### src/rtl/mcu_pkg.sv
// Shared types and encodings for the multicycle RV32 control unit:
// state enum, opcodes, ALUOp and datapath mux encodings.
package mcu_pkg;

  typedef enum logic [3:0] {
    S_FETCH,
    S_DECODE,
    S_MEMADR,
    S_MEMREAD,
    S_MEMWB,
    S_MEMWR,
    S_EXEC_R,
    S_EXEC_I,
    S_ALUWB,
    S_BRANCH,
    S_JAL,
    S_LUI,
    S_FAULT
  } state_e;

  localparam logic [6:0] OP_LOAD   = 7'b0000011;
  localparam logic [6:0] OP_STORE  = 7'b0100011;
  localparam logic [6:0] OP_R      = 7'b0110011;
  localparam logic [6:0] OP_I      = 7'b0010011;
  localparam logic [6:0] OP_BRANCH = 7'b1100011;
  localparam logic [6:0] OP_JAL    = 7'b1101111;
  localparam logic [6:0] OP_LUI    = 7'b0110111;

  typedef enum logic [1:0] {
    ALUOP_ADD   = 2'b00,
    ALUOP_SUB   = 2'b01,
    ALUOP_FUNCT = 2'b10
  } aluop_e;

  localparam logic [2:0] ALU_ADD = 3'b000;
  localparam logic [2:0] ALU_SUB = 3'b001;
  localparam logic [2:0] ALU_AND = 3'b010;
  localparam logic [2:0] ALU_OR  = 3'b011;
  localparam logic [2:0] ALU_SLT = 3'b101;

  localparam logic [2:0] IMM_I = 3'b000;
  localparam logic [2:0] IMM_S = 3'b001;
  localparam logic [2:0] IMM_B = 3'b010;
  localparam logic [2:0] IMM_J = 3'b011;
  localparam logic [2:0] IMM_U = 3'b100;

  localparam logic [1:0] RES_ALUOUT    = 2'b00;
  localparam logic [1:0] RES_DATA      = 2'b01;
  localparam logic [1:0] RES_ALURESULT = 2'b10;
  localparam logic [1:0] RES_IMMEXT    = 2'b11;

  localparam logic [1:0] SRCA_PC    = 2'b00;
  localparam logic [1:0] SRCA_OLDPC = 2'b01;
  localparam logic [1:0] SRCA_RS1   = 2'b10;

  localparam logic [1:0] SRCB_RS2  = 2'b00;
  localparam logic [1:0] SRCB_IMM  = 2'b01;
  localparam logic [1:0] SRCB_FOUR = 2'b10;

  function automatic logic [2:0] imm_type(input logic [6:0] op);
    case (op)
      OP_STORE:  imm_type = IMM_S;
      OP_BRANCH: imm_type = IMM_B;
      OP_JAL:    imm_type = IMM_J;
      OP_LUI:    imm_type = IMM_U;
      default:   imm_type = IMM_I;
    endcase
  endfunction

endpackage

### src/rtl/multicycle_control_unit_alu_decoder.sv
// ALU decoder: maps ALUOp plus funct3/op[5]/funct7[5] to an ALU control code.
module mc_alu_decoder
  import mcu_pkg::*;
#(
  parameter int ALUCTRL_W = 3
) (
  input  aluop_e               alu_op,
  input  logic [2:0]           funct3,
  input  logic                 op5,
  input  logic                 funct7_5,
  output logic [ALUCTRL_W-1:0] alu_control
);

  logic [2:0] ctl;

  always_comb begin
    ctl = ALU_ADD;
    case (alu_op)
      ALUOP_ADD: ctl = ALU_ADD;
      ALUOP_SUB: ctl = ALU_SUB;
      default: begin
        case (funct3)
          // only register-register ops carry a subtract; addi ignores funct7
          3'b000:  ctl = (op5 & funct7_5) ? ALU_SUB : ALU_ADD;
          3'b010:  ctl = ALU_SLT;
          3'b110:  ctl = ALU_OR;
          3'b111:  ctl = ALU_AND;
          default: ctl = ALU_ADD;
        endcase
      end
    endcase
  end

  assign alu_control = ALUCTRL_W'(ctl);

endmodule

### src/rtl/multicycle_control_unit.sv
// Multicycle RV32 control FSM sharing one memory port and one ALU.
// Define MCU_BRANCH_EXT_EN to also accept bne (funct3 001) in BRANCH.
module multicycle_control_unit
  import mcu_pkg::*;
#(
  parameter int ALUCTRL_W      = 3,
  parameter int IMMSRC_W       = 3,
  parameter int TIMEOUT_CYCLES = 255,
  parameter int CNT_W          = 8
) (
  input  logic                 clk,
  input  logic                 rst_n,
  input  logic [6:0]           op,
  input  logic [2:0]           funct3,
  input  logic                 funct7_5,
  input  logic                 zero,
  input  logic                 mem_ready,
  output logic                 mem_req,
  output logic                 pc_write,
  output logic                 adr_src,
  output logic                 mem_write,
  output logic                 ir_write,
  output logic [1:0]           result_src,
  output logic [1:0]           alu_src_a,
  output logic [1:0]           alu_src_b,
  output logic [IMMSRC_W-1:0]  imm_src,
  output logic                 reg_write,
  output logic [ALUCTRL_W-1:0] alu_control,
  output logic                 fault
);

  state_e           state_q, state_d;
  logic [CNT_W-1:0] wait_cnt_q, wait_cnt_d;
  logic             mem_req_i, pc_write_i, ir_write_i, reg_write_i, mem_write_i;
  logic             waiting, timeout_hit;
  aluop_e           alu_op;

  assign waiting     = mem_req_i & ~mem_ready;
  assign timeout_hit = (TIMEOUT_CYCLES != 0) && waiting &&
                       (wait_cnt_q == CNT_W'(TIMEOUT_CYCLES));

  always_comb begin
    state_d     = state_q;
    mem_req_i   = 1'b0;
    pc_write_i  = 1'b0;
    ir_write_i  = 1'b0;
    reg_write_i = 1'b0;
    mem_write_i = 1'b0;
    adr_src     = 1'b0;
    result_src  = RES_ALUOUT;
    alu_src_a   = SRCA_PC;
    alu_src_b   = SRCB_RS2;
    alu_op      = ALUOP_ADD;
    case (state_q)
      S_FETCH: begin
        mem_req_i  = 1'b1;
        alu_src_b  = SRCB_FOUR;
        result_src = RES_ALURESULT;
        ir_write_i = mem_ready;
        pc_write_i = mem_ready;
        if (mem_ready) state_d = S_DECODE;
      end
      S_DECODE: begin
        alu_src_a = SRCA_OLDPC;
        alu_src_b = SRCB_IMM;
        case (op)
          OP_LOAD, OP_STORE: state_d = S_MEMADR;
          OP_R:              state_d = S_EXEC_R;
          OP_I:              state_d = S_EXEC_I;
          OP_BRANCH:         state_d = S_BRANCH;
          OP_JAL:            state_d = S_JAL;
          OP_LUI:            state_d = S_LUI;
          default:           state_d = S_FAULT;
        endcase
      end
      S_MEMADR: begin
        alu_src_a = SRCA_RS1;
        alu_src_b = SRCB_IMM;
        state_d   = op[5] ? S_MEMWR : S_MEMREAD;
      end
      S_MEMREAD: begin
        mem_req_i = 1'b1;
        adr_src   = 1'b1;
        if (mem_ready) state_d = S_MEMWB;
      end
      S_MEMWB: begin
        result_src  = RES_DATA;
        reg_write_i = 1'b1;
        state_d     = S_FETCH;
      end
      S_MEMWR: begin
        mem_req_i   = 1'b1;
        mem_write_i = 1'b1;
        adr_src     = 1'b1;
        if (mem_ready) state_d = S_FETCH;
      end
      S_EXEC_R, S_EXEC_I: begin
        alu_src_a = SRCA_RS1;
        alu_src_b = (state_q == S_EXEC_I) ? SRCB_IMM : SRCB_RS2;
        alu_op    = ALUOP_FUNCT;
        state_d   = S_ALUWB;
      end
      S_ALUWB: begin
        reg_write_i = 1'b1;
        state_d     = S_FETCH;
      end
      S_JAL: begin
        alu_src_a  = SRCA_OLDPC;
        alu_src_b  = SRCB_FOUR;
        pc_write_i = 1'b1;
        state_d    = S_ALUWB;
      end
      S_BRANCH: begin
        alu_src_a = SRCA_RS1;
        alu_op    = ALUOP_SUB;
        state_d   = S_FETCH;
        if (funct3 == 3'b000) pc_write_i = zero;
`ifdef MCU_BRANCH_EXT_EN
        else if (funct3 == 3'b001) pc_write_i = ~zero;
`endif
        else state_d = S_FAULT;
      end
      S_LUI: begin
        result_src  = RES_IMMEXT;
        reg_write_i = 1'b1;
        state_d     = S_FETCH;
      end
      S_FAULT: state_d = S_FAULT;
      default: state_d = S_FAULT;
    endcase
    // a ready in the final allowed cycle still completes normally
    if (timeout_hit) state_d = S_FAULT;

    if (state_d != state_q) wait_cnt_d = '0;
    else if (waiting)       wait_cnt_d = wait_cnt_q + 1'b1;
    else                    wait_cnt_d = wait_cnt_q;
  end

  always_ff @(posedge clk) begin
    if (!rst_n) begin
      state_q    <= S_FETCH;
      wait_cnt_q <= '0;
    end else begin
      state_q    <= state_d;
      wait_cnt_q <= wait_cnt_d;
    end
  end

  mc_alu_decoder #(.ALUCTRL_W(ALUCTRL_W)) u_alu_dec (
    .alu_op      (alu_op),
    .funct3      (funct3),
    .op5         (op[5]),
    .funct7_5    (funct7_5),
    .alu_control (alu_control)
  );

  assign mem_req   = mem_req_i & rst_n;
  assign pc_write  = pc_write_i & rst_n;
  assign ir_write  = ir_write_i & rst_n;
  assign reg_write = reg_write_i & rst_n;
  assign mem_write = mem_write_i & rst_n;
  assign imm_src   = IMMSRC_W'(imm_type(op));
  assign fault     = (state_q == S_FAULT);

endmodule

### config.mk
export PLATFORM = asap7
export DESIGN_NAME = multicycle_control_unit
export DESIGN_NICKNAME = d
export VERILOG_FILES = /design/src/rtl/mcu_pkg.sv /design/src/rtl/multicycle_control_unit_alu_decoder.sv /design/src/rtl/multicycle_control_unit.sv
export SDC_FILE = /design/constraint.sdc
export NUM_CORES = 1
export LEC_CHECK = 0
export BUFFER_PORTS_ARGS = -buffer_cell BUFx4_ASAP7_75t_R
export CORE_MARGIN = 1
export CORE_UTILIZATION = 31
export CORNER = BC
export CTS_BUF_LIST = BUFx4_ASAP7_75t_R BUFx8_ASAP7_75t_R
export DETAILED_ROUTE_END_ITERATION = 12
export PLACE_DENSITY = 0.54
export SLEW_MARGIN = 30
export SYNTH_ARGS = -nofsm -noshare
export SYNTH_HDL_FRONTEND = slang
export SYNTH_SLANG_ARGS = --single-unit
### constraint.sdc
# times in ps, capacitances in fF
create_clock -name clk -period 239 [get_ports clk]
set_clock_uncertainty 5 [all_clocks]
set_input_delay 23.9 -clock clk [delete_from_list [all_inputs] [get_ports clk]]
set_output_delay 23.9 -clock clk [all_outputs]
set_load 1 [all_outputs]
==> results.yml <==
cts:
  path_clk_slew_ps: 12
  root_buffer: "BUFx4"
  h-tree-depth: 1
  cts-buffers-inserted: 3
  clock_sink_count: 12
  insertion_delay_ps: 36
  cts_tree: "built"
  cts_setup_buffers: 0
  clock_path_buffers: 2
detailed_routing:
  ant_nets: 0
  wl_per_cell_um: 1.71
  remaining_drc_errors: 0
  first_pass_iters: 4
  vias: 1652
  routed_wl_um: 438
  vias_per_cell: 6.45
  drt_iter0_markers: 35
timing:
  setup_viol: 0
  hold_viol_final: 0
  period_minus_slack_ps: 231
  rsz0062_at_grt: "false"
  tightest_slew_ps: 37.8
  setup_ws_ps: 8.03
  fin_setup_tns_ps: 0
  fin_crit_sh_pct: 96.6
  max-slew-margin-rel_pct: 88.2
  finalMaxSlewViolations: 0
  fmax_ghz: 4.33
synthesis:
  seq_area_frac_synth_pct: 19.4
  synth_warnings: 1
  synth-simple-area-share_pct: 40.6
  synthTopCellsByArea: "DFFHQNx1, AND3x1, AND4x1, OA21x2, AO21x1"
  async_flop_share_pct: 0
  synth_comb_area_leader: "simple AND/OR/NAND/NOR gates"
  synth-xor-area-share_pct: 4.52
  synthAdderAreaFrac_pct: 0
  synth_area_um2: 18.1
  syn_inst: 164
  yosys_register_bits: 12
  yosysTopAreaCell: "DFFHQNx1"
  yosysUniqueCellTypes: 33
  synthesis.nets: 179
  synth_top_area_share_pct: 19.4
  synth_compound_area_share_pct: 25.6
  synth.avg_cell_area_um2: 0.110
  ys.flop_type: "DFFHQNx1"
die:
  start_util_pct: 32.8
  core_um2: 55.1
  die_area_um2: 92.9
  fp-row-count: 27
  die_w_um: 9.64
  io_pins: 34
  die_h_um: 9.64
global_routing:
  grt_max_degree: 23
  overflow: 0
  grt_pass1_wl_um: 706
  grt_usage_pct: 5.89
  grt_pass1_vias: 1587
finish:
  finalNonFillerCells: 256
  final_cell_mix: "BUFx4, AND3x1, INVx1, OA21x2, AND4x1"
  fill_cells: 283
  syn_to_final_growth_pct: 31.2
  final_util_pct: 43.0
  layout_commonest_cell: "BUFx4"
  fin_nets: 219
  drive_gt1_share_pct: 41.1
  antennaDiodeCount: 0
hold_path:
  min_path_type: "primary input to flop"
  min_path_cells: 2
run_status:
  status: "complete, no violations"
critical_path:
  arrival_ps: 202
  critPathKind: "flop to output pin"
  worstPathRequired_ps: 210
  path_max_fanout: 14
  reg2reg_depth: 7
  start_kind: "flop"
  end_kind: "output pin"
placement:
  place_hpwl_um: 352
  portBuffers: 33
  pre_cts_slack_ps: 5.61
  placedCellCount: 253
  gp_congestion: 0.525
run:
  drv_cap: 0
power_and_ir_drop:
  powerDensity_nw_per_um2: 9840
  ir_drop_mv: 2.02
  leakagePower_nw: 16.6
==> cells in the mapped netlist, drive strengths merged (6+ instances only) <==
cell    count
AND3       22
AND4       13
AO21       10
BUF        11
DFFHQN     12
INV        18
NAND2      10
OA21       13
OAI21       6
OR3        10
OR4         6
==> worst paths after layout <==
| check | start | to | slack (ps) |
|---|---|---|---|
| setup / recovery | state_q[0] | pc_write | 8 |
| hold / removal | rst_n | state_q[0] | 5 |
| setup reg to reg | state_q[1] | wait_cnt_q[3] | 8 |
| hold reg to reg | wait_cnt_q[7] | wait_cnt_q[7] | 43 |
==> power by group <==
group / leakage, nW / internal (W) / switching (W)
sequential: 1.97 / 0.0000789 / 0.00000208
combinational: 14.4 / 0.0000506 / 0.0000473
clock: 0.228 / 0.0000300 / 0.0000244
total: 16.6 / 0.000160 / 0.0000738
==> sequential cells by signal (all words and copies together), names as in the netlist <==
register and count:
wait_cnt_q 8, state_q 4
==> critical path, stage by stage, from the launching register on <==
cell	delay, ps
DFFHQNx1	49
BUFx4f	26
NOR2x1	12
AND3x1	18
AO33x2	30
AND2x2	14
BUFx4	17
==> area by class of cell <==
type                       instances  area, µm²  share of cell area, %
clock buffer                       3      0.306                   1.29
inverter                          18      0.846                   3.56
multi-input combinational        123       12.8                   53.9
sequential                        12       3.50                   14.8
tap                               54       1.57                   6.64
timing repair buffer              46       4.71                   19.9
==> what timing repair did <==
item / CTS / global route
hold buffers: 0 / 0
gates resized for setup: 0 / 1
setup endpoints to repair: 0 / 1
==> per-stage QoR <==
| step | power [W] | area, µm² | hold slack (ps) |
|---|---|---|---|
| 6_report | 0.000233 | 23.7 | 4.66 |
| 4_1_cts | 0.000234 | 23.7 | 3.84 |
| 2_1_floorplan | 0.000148 | 18.1 | 38.0 |
| 3_3_place_gp | 0.000180 | 23.4 | 42.1 |
| 5_1_grt | 0.000241 | 23.7 | 4.50 |
| 3_5_place_dp | 0.000181 | 23.4 | 42.5 |
==> routing by layer <==
layer  track usage, %  wire (µm)  up-vias
M7                  0          0        -
M6                  0          0        0
M5               1.61         20        0
M4               1.63         32       21
M3               12.2        210       80
M2               13.0        175      877
M1                  -          -      674
==> kinds of logic (layout without fill, tap and decap cells) <==
family                    count (synthesis)  count (layout)
buffers and inverters                    29              67
AOI/OAI and AO/OA                        42              42
and+or+nand+nor                          76              76
xor gates and xnor gates                  5               5
DFF                                      12              12
Power figures use the tool's default switching activity.
